## src/rtl/flappy_game_seq.sv

```systemverilog
// Game-flow sequencer for the flappy-bird VGA design: game state machine,
// jump-key debouncer, frame-based physics tick enables, score/speed/high score.
module flappy_game_seq #(
  parameter int unsigned DEBOUNCE        = 500000,
  parameter int unsigned FRAMES_PER_TICK = 2,
  parameter int unsigned DYING_FRAMES    = 60,
  parameter int unsigned SPEED_INIT      = 3,
  parameter int unsigned SPEED_MAX       = 7,
  parameter int unsigned SPEEDUP_PTS     = 5
) (
  input  logic       mclk,
  input  logic       rst,
  input  logic       keyin,
  input  logic       frame_start,
  input  logic       collide,
  input  logic       passed,
  output logic [1:0] state,
  output logic       clear_world,
  output logic       bird_tick,
  output logic       pipe_tick,
  output logic       jump,
  output logic [3:0] speed,
  output logic [6:0] score,
  output logic [6:0] hiscore
);

  localparam int unsigned DBW = $clog2(DEBOUNCE);
  localparam int unsigned FW  = (FRAMES_PER_TICK > 1) ? $clog2(FRAMES_PER_TICK) : 1;
  localparam int unsigned YW  = $clog2(DYING_FRAMES + 1);
  localparam int unsigned PW  = $clog2(SPEEDUP_PTS + 1);

  typedef enum logic [1:0] {
    S_IDLE  = 2'b00,
    S_PLAY  = 2'b01,
    S_DYING = 2'b10,
    S_OVER  = 2'b11
  } state_t;

  state_t           state_q, state_d;
  logic             k_meta, k_sync, k_lvl, k_lvl_q;
  logic [DBW-1:0]   k_cnt;
  logic             kpress_c;
  logic [FW-1:0]    fcnt_q, fcnt_d;
  logic [YW-1:0]    ycnt_q, ycnt_d;
  logic [PW-1:0]    pcnt_q, pcnt_d;
  logic [6:0]       score_d, hiscore_d;
  logic [3:0]       speed_d;
  logic             clear_d, bird_d, pipe_d, jump_d;

  // Synchronizer and debouncer; level flips after DEBOUNCE disagreeing samples
  always_ff @(posedge mclk) begin
    if (rst) begin
      k_meta  <= 1'b0;
      k_sync  <= 1'b0;
      k_lvl   <= 1'b0;
      k_lvl_q <= 1'b0;
      k_cnt   <= '0;
    end else begin
      k_meta  <= keyin;
      k_sync  <= k_meta;
      k_lvl_q <= k_lvl;
      if (k_sync == k_lvl) begin
        k_cnt <= '0;
      end else if (k_cnt == DBW'(DEBOUNCE - 1)) begin
        k_lvl <= k_sync;
        k_cnt <= '0;
      end else begin
        k_cnt <= k_cnt + DBW'(1);
      end
    end
  end

  assign kpress_c = k_lvl & ~k_lvl_q;

  // Next-state, scoring and tick generation
  always_comb begin
    state_d   = state_q;
    fcnt_d    = fcnt_q;
    ycnt_d    = ycnt_q;
    pcnt_d    = pcnt_q;
    score_d   = score;
    hiscore_d = hiscore;
    speed_d   = speed;
    clear_d   = 1'b0;
    bird_d    = 1'b0;
    pipe_d    = 1'b0;
    jump_d    = 1'b0;

    case (state_q)
      S_IDLE: begin
        if (kpress_c) begin
          state_d = S_PLAY;
          clear_d = 1'b1;
          score_d = '0;
          speed_d = 4'(SPEED_INIT);
          pcnt_d  = '0;
        end
      end
      S_PLAY: begin
        jump_d = kpress_c;
        if (collide) begin
          state_d = S_DYING;
        end else if (passed) begin
          if (score < 7'd99) score_d = score + 7'd1;
          if (pcnt_q == PW'(SPEEDUP_PTS - 1)) begin
            pcnt_d = '0;
            if (speed < 4'(SPEED_MAX)) speed_d = speed + 4'd1;
          end else begin
            pcnt_d = pcnt_q + PW'(1);
          end
        end
      end
      S_DYING: begin
        if (frame_start) begin
          if (ycnt_q == YW'(DYING_FRAMES - 1)) begin
            state_d = S_OVER;
            if (score > hiscore) hiscore_d = score;
          end else begin
            ycnt_d = ycnt_q + YW'(1);
          end
        end
      end
      S_OVER: begin
        if (kpress_c) begin
          state_d = S_IDLE;
          clear_d = 1'b1;
        end
      end
      default: state_d = S_IDLE;
    endcase

    // A frame landing on a state change belongs to neither state
    if (state_d != state_q) begin
      fcnt_d = '0;
      ycnt_d = '0;
    end else if (frame_start && (state_q == S_PLAY || state_q == S_DYING)) begin
      if (fcnt_q == FW'(FRAMES_PER_TICK - 1)) begin
        fcnt_d = '0;
        bird_d = 1'b1;
        pipe_d = (state_q == S_PLAY);
      end else begin
        fcnt_d = fcnt_q + FW'(1);
      end
    end
  end

  always_ff @(posedge mclk) begin
    if (rst) begin
      state_q     <= S_IDLE;
      fcnt_q      <= '0;
      ycnt_q      <= '0;
      pcnt_q      <= '0;
      score       <= '0;
      hiscore     <= '0;
      speed       <= 4'(SPEED_INIT);
      clear_world <= 1'b0;
      bird_tick   <= 1'b0;
      pipe_tick   <= 1'b0;
      jump        <= 1'b0;
    end else begin
      state_q     <= state_d;
      fcnt_q      <= fcnt_d;
      ycnt_q      <= ycnt_d;
      pcnt_q      <= pcnt_d;
      score       <= score_d;
      hiscore     <= hiscore_d;
      speed       <= speed_d;
      clear_world <= clear_d;
      bird_tick   <= bird_d;
      pipe_tick   <= pipe_d;
      jump        <= jump_d;
    end
  end

  assign state = state_q;

endmodule

```

## config.mk

```make
export PLATFORM = ihp-sg13g2
export DESIGN_NAME = flappy_game_seq
export DESIGN_NICKNAME = d
export VERILOG_FILES = /design/src/rtl/flappy_game_seq.sv
export SDC_FILE = /design/constraint.sdc
export NUM_CORES = 1
export LEC_CHECK = 0
export BUFFER_PORTS_ARGS = -buffer_cell sg13g2_buf_1
export CAP_MARGIN = 10
export CORE_UTILIZATION = 45
export DETAILED_ROUTE_END_ITERATION = 7
export GPL_ROUTABILITY_DRIVEN = 1
export SYNTH_ARGS = -nofsm -noshare
export SYNTH_HDL_FRONTEND = slang
export SYNTH_SLANG_ARGS = --single-unit
```

## constraint.sdc

```tcl
create_clock -name mclk -period 1.35 [get_ports mclk]
set_input_delay 0.135 -clock mclk [delete_from_list [all_inputs] [get_ports mclk]]
set_output_delay 0.135 -clock mclk [all_outputs]
set_load 0.05 [all_outputs]
```

## ihp-sg13g2_excerpts/config.mk

```make
# Excerpt of ihp-sg13g2/config.mk
# A value set with ?= is a default, which the design's own settings replace.
export DONT_USE_CELLS += \
sg13g2_lgcp_1 \
sg13g2_sighold \
sg13g2_slgcp_1 \
sg13g2_dfrbp_2
export CORE_MARGIN ?= 17.5
export PLACE_DENSITY ?= 0.65
export MIN_ROUTING_LAYER    ?= Metal2
export MAX_ROUTING_LAYER    ?= Metal5
```

## ihp-sg13g2_excerpts/tech.lef

```lef
# Excerpt of ihp-sg13g2/lef/sg13g2_tech.lef
LAYER Metal1
  TYPE ROUTING ;
  DIRECTION HORIZONTAL ;
  PITCH 0.42 ;
  WIDTH 0.16 ;
END Metal1
LAYER Metal2
  TYPE ROUTING ;
  DIRECTION VERTICAL ;
  PITCH 0.48 ;
  WIDTH 0.20 ;
END Metal2
LAYER Metal3
  TYPE ROUTING ;
  DIRECTION HORIZONTAL ;
  PITCH 0.42 ;
  WIDTH 0.20 ;
END Metal3
LAYER Metal4
  TYPE ROUTING ;
  DIRECTION VERTICAL ;
  PITCH 0.48 ;
  WIDTH 0.20 ;
END Metal4
LAYER Metal5
  TYPE ROUTING ;
  DIRECTION HORIZONTAL ;
  PITCH 0.42 ;
  WIDTH 0.20 ;
END Metal5
# Excerpt of ihp-sg13g2/lef/sg13g2_stdcell.lef
SITE CoreSite
  CLASS CORE ;
  SIZE 0.48 BY 3.78 ;
END CoreSite
```

## ihp-sg13g2_excerpts/setRC.tcl

```tcl
# Excerpt of ihp-sg13g2/setRC.tcl
# Resistance in kohm and capacitance in pF, per um of wire. Final timing uses extracted values instead.
set_layer_rc -layer Metal2 -resistance 2.53519E-03 -capacitance 1.69121E-04
set_layer_rc -layer Metal3 -resistance 1.54329E-03 -capacitance 1.82832E-04
set_layer_rc -layer Metal4 -resistance 6.31424E-04 -capacitance 1.66454E-04
set_layer_rc -layer Metal5 -resistance 6.84051E-04 -capacitance 8.57431E-05
set_wire_rc -signal -resistance 2.07259E-03 -capacitance 1.73072E-04
set_wire_rc -clock -resistance 2.48603E-03 -capacitance 1.44812E-04
```

## ihp-sg13g2_excerpts/cells.lib

```liberty
/* An excerpt, not the whole library; the values are those that the flow read. Cells: for some kinds
   of gate, the type with the most total area after synthesis of the first run. Some cells of the
   worst setup path after synthesis of the first run are included. Delay tables are given for some
   arcs of that path. Other cells, attributes and tables are omitted. */
/* ihp-sg13g2/lib/sg13g2_stdcell_typ_1p20V_25C.lib */
library (sg13g2_stdcell_typ_1p20V_25C) {
  delay_model : table_lookup;
  capacitive_load_unit (1,pf);
  leakage_power_unit : "1pW";
  time_unit : "1ns";
  voltage_unit : "1V";
  nom_temperature : 25;
  nom_voltage : 1.2;
  operating_conditions (sg13g2_stdcell_typ_1p20V_25C) {
    process : 1;
    temperature : 25;
    voltage : 1.2;
  }
  lu_table_template (TIMING_DELAY_7x7ds1) {
    variable_1 : input_net_transition;
    variable_2 : total_output_net_capacitance;
  }
  cell (sg13g2_buf_4) {
    area : 14.5152;
    pin (X) {
      direction : "output";
      function : "A";
      timing () {
        related_pin : "A";
        timing_sense : positive_unate;
        timing_type : combinational;
        cell_fall (TIMING_DELAY_7x7ds1) {
          index_1 ("0.0186, 0.0966, 0.174, 0.3294, 0.6408, 1.263, 2.5074");
          index_2 ("0.001, 0.0936, 0.156, 0.2592, 0.432, 0.72, 1.2");
          values ( \
            "0.0624446, 0.126646, 0.162059, 0.219971, 0.3164, 0.47678, 0.744084", \
            "0.0998451, 0.165055, 0.200625, 0.258456, 0.354944, 0.515315, 0.782426", \
            "0.124525, 0.191821, 0.227359, 0.285247, 0.381483, 0.541902, 0.809068", \
            "0.159644, 0.231784, 0.267445, 0.325087, 0.421314, 0.581694, 0.848629", \
            "0.206049, 0.287523, 0.324136, 0.381138, 0.476863, 0.636349, 0.903047", \
            "0.260422, 0.356317, 0.393672, 0.451581, 0.546171, 0.704788, 0.970741", \
            "0.316414, 0.433542, 0.476436, 0.536923, 0.632485, 0.792146, 1.05667" \
          );
        }
      }
    }
    pin (A) {
      direction : "input";
      capacitance : 0.00370215;
      rise_capacitance : 0.0038592;
      fall_capacitance : 0.00354511;
    }
  }
  cell (sg13g2_dfrbpq_1) {
    area : 48.9888;
    cell_leakage_power : 510.516;
    pin (Q) {
      direction : "output";
      function : "IQ";
    }
    pin (CLK) {
      direction : "input";
      capacitance : 0.00276968;
      rise_capacitance : 0.00296935;
      fall_capacitance : 0.00253673;
    }
    pin (D) {
      direction : "input";
      capacitance : 0.00141962;
      rise_capacitance : 0.00140953;
      fall_capacitance : 0.00142972;
    }
    pin (RESET_B) {
      direction : "input";
      capacitance : 0.00508666;
      rise_capacitance : 0.00509659;
      fall_capacitance : 0.00507838;
    }
    ff (IQ,IQN) {
      clear : "RESET_B'";
      clocked_on : "CLK";
      next_state : "D";
    }
  }
  cell (sg13g2_nand3b_1) {
    area : 12.7008;
    pin (Y) {
      direction : "output";
      function : "!(!A_N*B*C)";
      timing () {
        related_pin : "A_N";
        timing_sense : positive_unate;
        timing_type : combinational;
        cell_fall (TIMING_DELAY_7x7ds1) {
          index_1 ("0.0186, 0.0966, 0.174, 0.3294, 0.6408, 1.263, 2.5074");
          index_2 ("0.001, 0.0234, 0.039, 0.0648, 0.108, 0.18, 0.3");
          values ( \
            "0.0761481, 0.214057, 0.307378, 0.461502, 0.71923, 1.14883, 1.86472", \
            "0.107709, 0.245637, 0.339225, 0.493611, 0.751407, 1.18122, 1.89755", \
            "0.127132, 0.265134, 0.35891, 0.513288, 0.772956, 1.2013, 1.91731", \
            "0.155041, 0.292877, 0.386609, 0.541097, 0.799201, 1.22905, 1.94541", \
            "0.192686, 0.330485, 0.424028, 0.578499, 0.836764, 1.26663, 1.98261", \
            "0.239366, 0.381156, 0.473999, 0.627672, 0.88559, 1.31557, 2.03175", \
            "0.293573, 0.447047, 0.540555, 0.693723, 0.950757, 1.38022, 2.09688" \
          );
        }
      }
    }
    pin (A_N) {
      direction : "input";
      capacitance : 0.00222256;
      rise_capacitance : 0.00225252;
      fall_capacitance : 0.00219259;
    }
    pin (B) {
      direction : "input";
      capacitance : 0.00297309;
      rise_capacitance : 0.00307879;
      fall_capacitance : 0.00286738;
    }
    pin (C) {
      direction : "input";
      capacitance : 0.00298984;
      rise_capacitance : 0.00311115;
      fall_capacitance : 0.00286853;
    }
  }
  cell (sg13g2_nor2_1) {
    area : 7.2576;
    cell_leakage_power : 82.9235;
    pin (Y) {
      direction : "output";
      function : "!(A+B)";
    }
    pin (A) {
      direction : "input";
      capacitance : 0.00304068;
      rise_capacitance : 0.00301218;
      fall_capacitance : 0.00306918;
    }
    pin (B) {
      direction : "input";
      capacitance : 0.00291906;
      rise_capacitance : 0.00299277;
      fall_capacitance : 0.00284534;
    }
  }
  cell (sg13g2_nor4_2) {
    area : 21.7728;
    pin (Y) {
      direction : "output";
      function : "!(A+B+C+D)";
      timing () {
        related_pin : "C";
        timing_sense : negative_unate;
        timing_type : combinational;
        cell_rise (TIMING_DELAY_7x7ds1) {
          index_1 ("0.0186, 0.0966, 0.174, 0.3294, 0.6408, 1.263, 2.5074");
          index_2 ("0.001, 0.0468, 0.078, 0.1296, 0.216, 0.36, 0.6");
          values ( \
            "0.0914896, 0.366506, 0.550948, 0.855455, 1.36546, 2.2153, 3.6316", \
            "0.115165, 0.392629, 0.577629, 0.883228, 1.39341, 2.24354, 3.6603", \
            "0.13108, 0.416917, 0.602156, 0.908036, 1.41844, 2.26848, 3.6865", \
            "0.153907, 0.466131, 0.653109, 0.959166, 1.47017, 2.32141, 3.73868", \
            "0.184139, 0.555214, 0.753106, 1.06475, 1.57717, 2.42881, 3.84633", \
            "0.230443, 0.693614, 0.92144, 1.25852, 1.78741, 2.64101, 4.05772", \
            "0.308915, 0.898428, 1.17894, 1.57503, 2.16212, 3.05847, 4.48963" \
          );
        }
      }
    }
    pin (A) {
      direction : "input";
      capacitance : 0.00575888;
      rise_capacitance : 0.00569235;
      fall_capacitance : 0.0058254;
    }
    pin (B) {
      direction : "input";
      capacitance : 0.00571716;
      rise_capacitance : 0.00569981;
      fall_capacitance : 0.0057345;
    }
    pin (C) {
      direction : "input";
      capacitance : 0.00567206;
      rise_capacitance : 0.00570015;
      fall_capacitance : 0.00564397;
    }
    pin (D) {
      direction : "input";
      capacitance : 0.00553397;
      rise_capacitance : 0.00571868;
      fall_capacitance : 0.00534926;
    }
  }
  cell (sg13g2_xnor2_1) {
    area : 14.5152;
    cell_leakage_power : 194.767;
    pin (Y) {
      direction : "output";
      function : "!(A^B)";
    }
    pin (A) {
      direction : "input";
      capacitance : 0.00562179;
      rise_capacitance : 0.00565498;
      fall_capacitance : 0.0055886;
    }
    pin (B) {
      direction : "input";
      capacitance : 0.00508831;
      rise_capacitance : 0.00510961;
      fall_capacitance : 0.00506701;
    }
  }
}
```

# The excerpt's cells in the synthesized netlist of the first run
# synth_cells_by_type
cell	count	area_um2
dfrbpq_1	57	2792.4
nor2_1	35	254.0
xnor2_1	17	246.8
buf_4	3	43.5
nor4_2	2	43.5
nand3b_1	1	12.7
other types (28)	195	1990.3
total	310	5383.2

# Worst setup path after synthesis of the first run, arc by arc
# OpenSTA, ideal clock, no wires.
# synth_path_start
path_kind	register to register
launch_clock_arrival_ns	0.0000
# synth_path_arcs
cell	pins	edge_in_out	input_slew_ns	fanout	load_pF	arc_delay_ns	out_arrival_ns
dfrbpq_1	CLK to Q	rise to fall	0.0000	2	0.0668	0.2962	0.2962
buf_16	A to X	fall to fall	0.2079	10	0.0316	0.1383	0.4345
nand3b_1	A_N to Y	fall to fall	0.0299	1	0.0036	0.0964	0.5309
buf_4	A to X	fall to fall	0.0890	7	0.0233	0.1119	0.6428
nor4_2	C to Y	fall to rise	0.0347	2	0.0062	0.1278	0.7706
nand2_1	A to Y	rise to fall	0.1205	1	0.0032	0.0684	0.8390
o21ai_1	A2 to Y	fall to rise	0.0491	1	0.0027	0.0819	0.9208
buf_2	A to X	rise to rise	0.0702	5	0.0255	0.1187	1.0395
mux2_1	S to X	rise to fall	0.0639	1	0.0014	0.1592	1.1988
# synth_capture
arrival_ns	1.1988
required_time_ns	1.2282
slack_ns	0.0294

==> run metrics, run 1 <==
Worst Setup EP=ycnt_q[4]; WL final=8096 µm; RSZ-0062 raised after global routing=true; GPL Wtd Cong=0.4804; GRT Residual Overflow=0; Die Y=144.4 µm; CP delay by family, top=simple AND/OR/NAND/NOR gates; Antenna Nets Post-Route=0; n_diodes=0; Final Cycle Share=0.9194; Slew Viols, Final=0; Pwr Density=584.6 nW/µm²; total CTS buffers=17; post-synth cell types=34; Via density=5.210; worst reg-to-reg setup slack=0.11 ns; antenna violations before repair=0; CP max stage cell=dfrbpq_1; Setup crit start kind=flip-flop; fmax=805.7 MHz; root buffer cell=buf_4; commonest non-fill, non-tap cells in the layout=57 x tiehi, 56 x dfrbpq_1, 48 x buf_1; Hold WC Path Type=primary input to flip-flop; row count=28; post-synth top area cell=dfrbpq_1; Die ar.=20,840 µm²; max-fanout violation count=1; H-tree levels=4; failing checks=max-fanout violations; Critical Path AT=1.46 ns; Max Cap Viol=0; pin count of the biggest net entering global routing=17; CP cell instances=nand4_1 > buf_1 > nor2_1 > a22oi_1 > o21ai_1 > buf_2 > nor2_1; outcome=finished with violations; Fin. Hold Viols=0; Worst Clk Skew=0.008262 ns; R2R Path End=ycnt_q[4]; CTS clock-pin slew for the worst setup and hold paths=0.03 ns; Core Util, Final=0.5549; worst vdd ir=0.006867 V; 1st-pass router iterations=4; cells on worst reg2reg path=7; post-synthesis average cell area=17.37 µm²; first-pass GRT wire length=13,590 µm; routed via count=2,235; share of cells above drive strength 1=0.08392; CP endpoint kind=flip-flop; origin of the worst setup path=ycnt_q[3]; FF+latch count, synth=57; Final Critical Period=1.241 ns; clk sink count=57; Die X=144.4 µm; GRT Total Usage=0.05754; Post-Synthesis Cells=310; Setup CP Type=flip-flop to flip-flop; Clock Latency Late Sink=0.34 ns; crit path max fanout=6; r2r startpoint=ycnt_q[3]; Ys Warns=1; leakage power=0.3435 µW; Metal2 wire length=4259 µm; initial core utilization=0.4668; Final Cell Area=6399 µm²; Metal4 routed WL=126 µm; Residual DRC=0; tapcells inserted=0; register area share after synthesis=0.5187; number of port buffers=29; post-DR wirelength/cell=18.87 µm; clock buffer depth=2; core footprint=11,530 µm²; Post-Syn Area=5383 µm²; Worst path depth=7; vias in the first global route=2,408; CP most frequent cell=nor2_1; Area growth syn-to-layout=18.87%; Worst path max stage delay=0.21 ns; routed length on Metal3=3709 µm; worst relative slew slack=0.8760; I/O Pins=30; Crit path required time=1.56 ns; final setup vio count=0; CTS tree=done; Synth top area share=0.5187; Layout Nets=430; Crit path buffers/inverters=2; placed cell area=5942 µm²; DP HPWL=5990 µm; commonest non-fill, non-tap cell in the layout=tiehi; Worst Max-Slew Pin Slew=0.3109 ns; top post-synthesis cells by area=dfrbpq_1 52%, nor2_1 4.7%, xnor2_1 4.6%, xor2_1 3.5%, nand2_1 3.1%; DR iter-0 viols=135
tightest hold or removal path, cell delays in order:
cell	delay (ns)
buf_1	0.09
nand2_1	0.07
nor3_1	0.04
cells in the mapped netlist:
| cell type | count |
|---|---|
| dfrbpq_1 | 57 |
| nor2_1 | 35 |
| nand2_1 | 23 |
| inv_1 | 20 |
| xnor2_1 | 17 |
| a21oi_1 | 14 |
| o21ai_1 | 14 |
| xor2_1 | 13 |
| nor2b_1 | 12 |
| nor3_1 | 12 |
| nor2_2 | 10 |
| nand2b_1 | 9 |
| nand3_1 | 9 |
| mux2_1 | 6 |
| nand4_1 | 6 |
| and2_1 | 5 |
| nor4_1 | 5 |
| or4_1 | 5 |
| a221oi_1 | 4 |
| buf_1 | 4 |
| or2_1 | 4 |
| a22oi_1 | 3 |
| and3_1 | 3 |
| and4_1 | 3 |
| buf_2 | 3 |
| buf_4 | 3 |
| buf_16 | 2 |
| nor2b_2 | 2 |
| nor4_2 | 2 |
| a21o_1 | 1 |
| buf_8 | 1 |
| nand2_2 | 1 |
| nand3b_1 | 1 |
| tiehi | 1 |
stage by stage:
| step | setup TNS, ns | hold slack, ns | power [µW] | setup slack [ns] | std cells |
|---|---|---|---|---|---|
| 4_1_cts | 0 | 0.01906 | 3772 | 0.07707 | 428 |
| 6_report | 0 | 0.03876 | 3741 | 0.1089 | 429 |
| 3_3_place_gp | 0 | 0.2479 | 2347 | 0.1237 | 403 |
| 5_1_grt | -0.003264 | 0.02025 | 3867 | -0.003264 | 429 |
| 3_5_place_dp | 0 | 0.2505 | 2348 | 0.08699 | 403 |
| 2_1_floorplan | 0 | 0.2251 | 2340 | 0.02943 | 366 |
per-layer routing:
layer | track usage | up-vias | share of wire
Metal5 | 0 | - | 0
Metal4 | 0.001096 | 0 | 0.016
Metal3 | 0.09423 | 22 | 0.46
Metal2 | 0.1404 | 956 | 0.53
Metal1 | - | 1257 | -
state kept, by name (all words and copies together), names as in the netlist:
signal,flops
k_cnt,19
hiscore,7
score,7
ycnt_q,6
speed,4
pcnt_q,3
state,2
bird_tick,1
clear_world,1
fcnt_q,1
jump,1
k_lvl,1
k_lvl_q,1
k_meta,1
k_sync,1
pipe_tick,1
kinds of logic after synthesis:
group / synth area share
xor gates and xnor gates: 0.08089
AOI/OAI and AO/OA: 0.06638
DFF: 0.5187
buffers and inverters: 0.05999
muxes: 0.02022
other: 0.001348
and+or+nand+nor: 0.2524
power breakdown:
part / internal, µW / switching, µW
combinational: 10.3 / 38.3
clock: 907 / 504
sequential: 2280 / 1.39
what timing repair did:
item	CTS	global route
setup buffers	0	1
endpoints found under the hold margin	1	0
endpoints found under the setup margin	0	5
hold buffers	1	0
resized for setup	0	2
worst min-delay path by stage:
stage                 from        end  slack [ns]  cells after the start
2_1_floorplan        keyin     k_meta        0.23                      1
4_1_cts        frame_start  bird_tick        0.02                      3
3_3_place_gp        k_meta     k_sync        0.25                      1
6_report       frame_start  pipe_tick        0.04                      3
3_5_place_dp        k_meta     k_sync        0.25                      1
5_1_grt        frame_start  pipe_tick        0.02                      3
cell type report:
type                    count  area, µm²
flip-flops and latches     57       2794
inverters                  20      108.9
repair buffers             52      391.9
fillers                   652       5133
tie cells                  57      413.7
multi-input cells         219       2261
clock inverters             7      38.10
clock buffers              17      391.9
No activity file was read; power rests on OpenSTA's default activity.
==> run 2: changes to the inputs <==
--- a/config.mk
+++ b/config.mk
@@ -7,9 +7,12 @@
 export LEC_CHECK = 0
 export BUFFER_PORTS_ARGS = -buffer_cell sg13g2_buf_1
 export CAP_MARGIN = 10
+export CELL_PAD_IN_SITES_DETAIL_PLACEMENT = 1
+export CELL_PAD_IN_SITES_GLOBAL_PLACEMENT = 1
 export CORE_UTILIZATION = 45
 export DETAILED_ROUTE_END_ITERATION = 7
 export GPL_ROUTABILITY_DRIVEN = 1
+export PLACE_DENSITY_LB_ADDON = 0.1
 export SYNTH_ARGS = -nofsm -noshare
 export SYNTH_HDL_FRONTEND = slang
 export SYNTH_SLANG_ARGS = --single-unit
==> run 2 against run 1 <==
  * The run still ends with max-fanout violations unresolved
  * Global-route usage grew 0.57 points
  * Register-to-register slack is essentially flat
  * Sequential share of layout area shrank 0.32 points
  * Clock skew shrank 0.0060 ns
  * Combinational power grew 7.0%
  * Flip-flop and latch count is the same
  * Wire length grew 11%
  * Final cell count grew 0.70%
  * Setup slack lost 0.0026 ns
  * First-iteration DRC count shrank 38%
  * Critical endpoint is now hiscore[3]
==> run metrics, run 2 (synthesis results as in run 1) <==
vias in the first global route=2,500 (was 2,408); Critical Path AT=1.46 ns (about the same); worst hold start=frame_start (unchanged); DR iter-0 viols=84 (was 135); Final Critical Period=1.244 ns (was 1.241 ns); CP cell instances=nand4_1 > buf_2 > nor4_2 > o21ai_1 > o21ai_1 > buf_4 > mux2_1 (was nand4_1 > buf_1 > nor2_1 > a22oi_1 > o21ai_1 > buf_2 > nor2_1); n_diodes=0 (unchanged); RSZ-0062 raised after global routing=false (was true); WL final=8985 µm (was 8096 µm); GRT Residual Overflow=0 (unchanged); final setup vio count=0 (unchanged); initial core utilization=0.4668 (unchanged); Worst Max-Slew Pin Slew=0.2760 ns (was 0.3109 ns); Hold WC Path Type=primary input to flip-flop (unchanged); total CTS buffers=17 (unchanged); worst vdd ir=0.005222 V (was 0.006867 V); Worst Clk Skew=0.002215 ns (was 0.008262 ns); r2r startpoint=ycnt_q[0] (was ycnt_q[3]); 1st-pass router iterations=5 (was 4); CP most frequent cell=o21ai_1 (was nor2_1); switch share=0.1472 (was 0.1454); root buffer cell=buf_4 (unchanged); post-DR wirelength/cell=20.80 µm (was 18.87 µm); Final Non-Filler Cells=432 (was 429); Comb power frac=0.014 (was 0.013); CTS clock-pin slew for the worst setup and hold paths=0.03 ns (about the same); core footprint=11,530 µm² (unchanged); first-pass GRT wire length=15,000 µm (was 13,590 µm); CTS tree=done (unchanged); Clk pwr share=0.378 (was 0.377); Worst path max stage delay=0.22 ns (was 0.21 ns); area of the multi-input gates=2261 µm² (unchanged); Pwr Density=581.7 nW/µm² (was 584.6 nW/µm²); crit path max fanout=5 (was 6); Biggest register=k_cnt (unchanged); Final Cycle Share=0.9213 (was 0.9194); sequential power share=0.608 (was 0.610); worst relative slew slack=0.8899 (was 0.8760); Largest register FFs=19 (unchanged); tapcells inserted=0 (unchanged); routed via count=2,264 (was 2,235); max-fanout violation count=1 (unchanged); cells on worst reg2reg path=7 (unchanged); fillers=794 (was 652); clk sink count=57 (unchanged); commonest non-fill, non-tap cells in the layout=57 x tiehi, 56 x dfrbpq_1, 46 x buf_1 (was 57 x tiehi, 56 x dfrbpq_1, 48 x buf_1); setup TNS after final layout=0 ns (unchanged); total net switching power=552.0 µW (was 543.9 µW); R2R Path End=hiscore[3] (was ycnt_q[4]); PnR worst setup slack=0.1062 ns (was 0.1089 ns); pin count of the biggest net entering global routing=17 (unchanged); share of cells above drive strength 1=0.09491 (was 0.08392); row count=28 (unchanged); number of port buffers=29 (unchanged); Layout Nets=433 (was 430); Via density=5.241 (was 5.210); Die X=144.4 µm (unchanged); outcome=finished with violations (unchanged); GPL Wtd Cong=0.4709 (was 0.4804); Slew Viols, Final=0 (unchanged); Setup CP Type=flip-flop to flip-flop (unchanged); clock buffer depth=2 (unchanged); Hold Path End=pipe_tick (unchanged); register area=2794 µm² (unchanged); Setup crit start kind=flip-flop (unchanged); commonest non-fill, non-tap cell in the layout=tiehi (unchanged); Top Registers=k_cnt x19, hiscore x7, score x7 (unchanged); Residual DRC=0 (unchanged); leakage power=0.2987 µW (was 0.3435 µW); I/O Pins=30 (unchanged); worst hold stages=3 (unchanged); antenna violations before repair=0 (unchanged); total power=3750 µW (was 3741 µW); failing checks=max-fanout violations (unchanged); placed cell area=5949 µm² (was 5942 µm²); Die ar.=20,840 µm² (unchanged); CP endpoint kind=flip-flop (unchanged); Clock Latency Late Sink=0.33 ns (was 0.34 ns); placed insts=402 (was 403); Crit path required time=1.56 ns (about the same); Antenna Nets Post-Route=0 (unchanged); GRT Total Usage=0.06322 (was 0.05754); Die Y=144.4 µm (unchanged); H-tree levels=4 (unchanged); DP HPWL=6770 µm (was 5990 µm); Final Cell Area=6447 µm² (was 6399 µm²); Fin. Hold Viols=0 (unchanged); Max Cap Viol=0 (unchanged); P_int=3198 µW (was 3197 µW); worst reg-to-reg setup slack=0.11 ns (about the same); Area growth syn-to-layout=19.75% (was 18.87%); pre-CTS WS=0.01183 ns (was 0.08699 ns); fmax=804.0 MHz (was 805.7 MHz); CP max stage cell=dfrbpq_1 (unchanged)
## run 2: cell count changes in the layout (fill, tap and decap cells not counted), sizes merged
| cell | delta |
|---|---|
| buf | +3 |
## run 2: metrics by stage
| step | hold WS (ns) | utilization |
|---|---|---|
| detailed placement | 0.2607 | 0.5159 |
| global route | 0.01594 | 0.5590 |
| finish | 0.02057 | 0.5590 |
| floorplan | 0.2251 | - |
| CTS | 0.01691 | 0.5560 |
| global placement | 0.2609 | 0.5159 |
## run 2: power groups by stage
stage	Sequential, µW	Combinational, µW	Clock, µW
floorplan	2300	36.8	0
global placement	2300	47.2	0
detailed placement	2300	47.6	0
CTS	2280	49.3	1450
global route	2280	60.5	1530
finish	2280	52.0	1420
## run 2: final cells by class
| cell class | instances | share of cell area |
|---|---|---|
| clock buffer | 17 | 0.06079 |
| tie | 57 | 0.06417 |
| timing repair buffer | 55 | 0.06811 |
| inverter | 20 | 0.01689 |
| multi-input combinational | 219 | 0.3507 |
| clock inverter | 7 | 0.005911 |
| sequential | 57 | 0.4334 |
## run 2: repair_timing
| action | CTS | global route |
|---|---|---|
| resized for setup | 0 | 3 |
| endpoints found under the hold margin | 1 | 0 |
| setup endpoints to repair | 1 | 10 |
| hold buffers | 1 | 0 |
| setup buffers | 2 | 3 |
| pin swaps | 1 | 3 |
## run 2: worst max path at each step
stage	from	cells past startpoint	end	slack [ns]
after floorplan	state[0]	8	hiscore[2]	0.03
after global placement	ycnt_q[3]	6	hiscore[0]	0.10
after detailed placement	state[0]	7	score[5]	0.01
after CTS	ycnt_q[0]	6	hiscore[3]	0.02
after global routing	ycnt_q[0]	7	hiscore[3]	0.02
final	ycnt_q[0]	7	hiscore[3]	0.11
## run 2: routing by layer
layer | vias up | global-route usage | routed length [µm]
Metal1 | 1267 | - | -
Metal2 | 982 | 0.1676 | 4947
Metal3 | 15 | 0.09440 | 3961
Metal4 | 0 | 0 | 76
Metal5 | - | 0 | 0
## run 2: worst max-delay path: cells and delay by family, from the launching register on
family	cells	cell delay, ns
compound gates	2	0.19
buf+inv	2	0.26
simple gates	2	0.28
flops	1	0.22
mux	1	0.17
==> run 3: changes to the inputs <==
--- a/config.mk
+++ b/config.mk
@@ -12,6 +12,7 @@
 export CORE_UTILIZATION = 45
 export DETAILED_ROUTE_END_ITERATION = 7
 export GPL_ROUTABILITY_DRIVEN = 1
+export HOLD_SLACK_MARGIN = 0.15
 export PLACE_DENSITY_LB_ADDON = 0.1
 export SYNTH_ARGS = -nofsm -noshare
 export SYNTH_HDL_FRONTEND = slang
==> run 3 against run 2 <==
  * The flow still finishes with violations (max-fanout violations)
  * Combinational power up 9.8%
  * Power is 0.14% higher
  * First-iteration DRC count did not move
  * Clock power about the same
==> run metrics, run 3 (synthesis results as in run 1) <==
outcome=finished with violations (unchanged); failing checks=max-fanout violations (unchanged); Pwr Density=578.2 nW/µm² (was 581.7 nW/µm²); post-DR wirelength/cell=20.76 µm (was 20.80 µm); total CTS buffers=17 (unchanged); CP delay by family, top=simple AND/OR/NAND/NOR gates (unchanged); Setup crit start kind=flip-flop (unchanged); initial core utilization=0.4668 (unchanged); Die X=144.4 µm (unchanged); vias in the first global route=2,511 (was 2,500); first-pass GRT wire length=15,030 µm (was 15,000 µm); CTS clock-pin slew for the worst setup and hold paths=0.03 ns (about the same); Residual DRC=0 (unchanged); worst relative slew slack=0.8902 (was 0.8899); CP cell instances=nand4_1 > buf_2 > nor4_2 > o21ai_1 > o21ai_1 > buf_4 > mux2_1 (unchanged); commonest non-fill, non-tap cells in the layout=57 x tiehi, 56 x dfrbpq_1, 46 x buf_1 (unchanged); Hold WC Path Type=primary input to flip-flop (unchanged); routed via count=2,287 (was 2,264); Die ar.=20,840 µm² (unchanged); Metal2 wire length=4911 µm (was 4947 µm); max-fanout violation count=1 (unchanged); clk sink count=57 (unchanged); Max Cap Viol=0 (unchanged); Worst Clk Skew=0.002234 ns (was 0.002215 ns); Clock Latency Late Sink=0.33 ns (about the same); CP endpoint kind=flip-flop (unchanged); Area growth syn-to-layout=20.66% (was 19.75%); commonest non-fill, non-tap cell in the layout=tiehi (unchanged); GRT Residual Overflow=0 (unchanged); Via density=5.257 (was 5.241); root buffer cell=buf_4 (unchanged); GRT Total Usage=0.06331 (was 0.06322); number of port buffers=29 (unchanged); worst vdd ir=0.005221 V (was 0.005222 V); core footprint=11,530 µm² (unchanged); total power=3755 µW (was 3750 µW); WL final=9031 µm (was 8985 µm); 1st-pass router iterations=5 (unchanged); Die Y=144.4 µm (unchanged); setup TNS after final layout=0 ns (unchanged); CP max stage cell=dfrbpq_1 (unchanged); CTS tree=done (unchanged); Layout Nets=436 (was 433); Critical Path AT=1.46 ns (about the same); CP most frequent cell=o21ai_1 (unchanged); Worst Max-Slew Pin Slew=0.2753 ns (was 0.2760 ns); pin count of the biggest net entering global routing=17 (unchanged); clock buffer depth=2 (unchanged); Crit path buffers/inverters=2 (unchanged); antenna violations before repair=0 (unchanged); RSZ-0062 raised after global routing=false (unchanged); GPL Wtd Cong=0.4709 (unchanged); tapcells inserted=0 (unchanged); Worst path max stage delay=0.22 ns (about the same); routed length on Metal3=3960 µm (was 3961 µm); Largest register FFs=19 (unchanged); n_diodes=0 (unchanged); final setup vio count=0 (unchanged); Final Cycle Share=0.9250 (was 0.9213); DR iter-0 viols=84 (unchanged); Antenna Nets Post-Route=0 (unchanged); Fin. Hold Viols=0 (unchanged); share of cells above drive strength 1=0.09425 (was 0.09491); Top Registers=k_cnt x19, hiscore x7, score x7 (unchanged); fillers=797 (was 794); crit path max fanout=5 (unchanged); H-tree levels=4 (unchanged); DP HPWL=6770 µm (unchanged); Slew Viols, Final=0 (unchanged); I/O Pins=30 (unchanged); leakage power=0.2955 µW (was 0.2987 µW); row count=28 (unchanged); Biggest register=k_cnt (unchanged); Metal4 routed WL=160 µm (was 76 µm); Final Critical Period=1.249 ns (was 1.244 ns); Crit path required time=1.56 ns (about the same); Setup CP Type=flip-flop to flip-flop (unchanged); fmax=800.8 MHz (was 804.0 MHz)
run 3: cell count changes in the layout (fill, tap and decap cells not counted), sizes merged:
cell         previous run  this run
dlygate4sd3             1         4
run 3: per-stage QoR:
stage	utilization	std cells	setup WS (ns)	area (µm²)	hold slack, ns
detailed placement	0.5159	402	0.01183	5949	0.2607
floorplan	-	366	0.02943	5790	0.2251
CTS	0.5603	432	0.02203	6461	0.1945
global route	0.5632	435	0.01548	6496	0.2021
global placement	0.5159	402	0.1032	5949	0.2609
finish	0.5632	435	0.1013	6496	0.1971
run 3: worst reg2reg max path: stages (launching register included):
cell	delay, ns
dfrbpq_1	0.22
nand4_1	0.11
buf_2	0.12
nor4_2	0.17
o21ai_1	0.12
o21ai_1	0.07
buf_4	0.14
mux2_1	0.17
run 3: metal layers:
layer	part of all wire	vias up	global-route usage
Metal5	0	-	0
Metal4	0.018	0	0
Metal3	0.44	26	0.09456
Metal2	0.54	988	0.1678
Metal1	-	1273	-
run 3: final cells by class:
| cell class | count | area [µm²] | area share |
|---|---|---|---|
| inverter | 20 | 108.9 | 0.01676 |
| clock inverter | 7 | 38.10 | 0.005866 |
| tie | 57 | 413.7 | 0.06369 |
| clock buffer | 17 | 391.9 | 0.06034 |
| multi-input combinational | 219 | 2261 | 0.3480 |
| timing repair buffer | 58 | 488.1 | 0.07514 |
| sequential | 57 | 2794 | 0.4302 |
run 3: what timing repair did:
item | CTS | global route
resized for setup | 0 | 3
hold endpoints to repair | 12 | 0
setup buffers | 2 | 3
cloned | 0 | 0
hold buffers | 4 | 0
pin swaps | 1 | 3
setup endpoints to repair | 1 | 10
run 3: path summary, 6_finish.rpt:
check	cells after the start	end	slack, ns	from
setup / recovery	7	hiscore[1]	0.10	ycnt_q[0]
hold / removal	5	score[0]	0.20	passed
setup reg to reg	7	hiscore[1]	0.10	ycnt_q[0]
hold reg to reg	1	k_sync	0.26	k_meta
run 3: power breakdown:
group	switching [µW]	internal, µW
Sequential	0.771	2280
Combinational	40.9	16.1
Clock	511	907
Total	553	3200
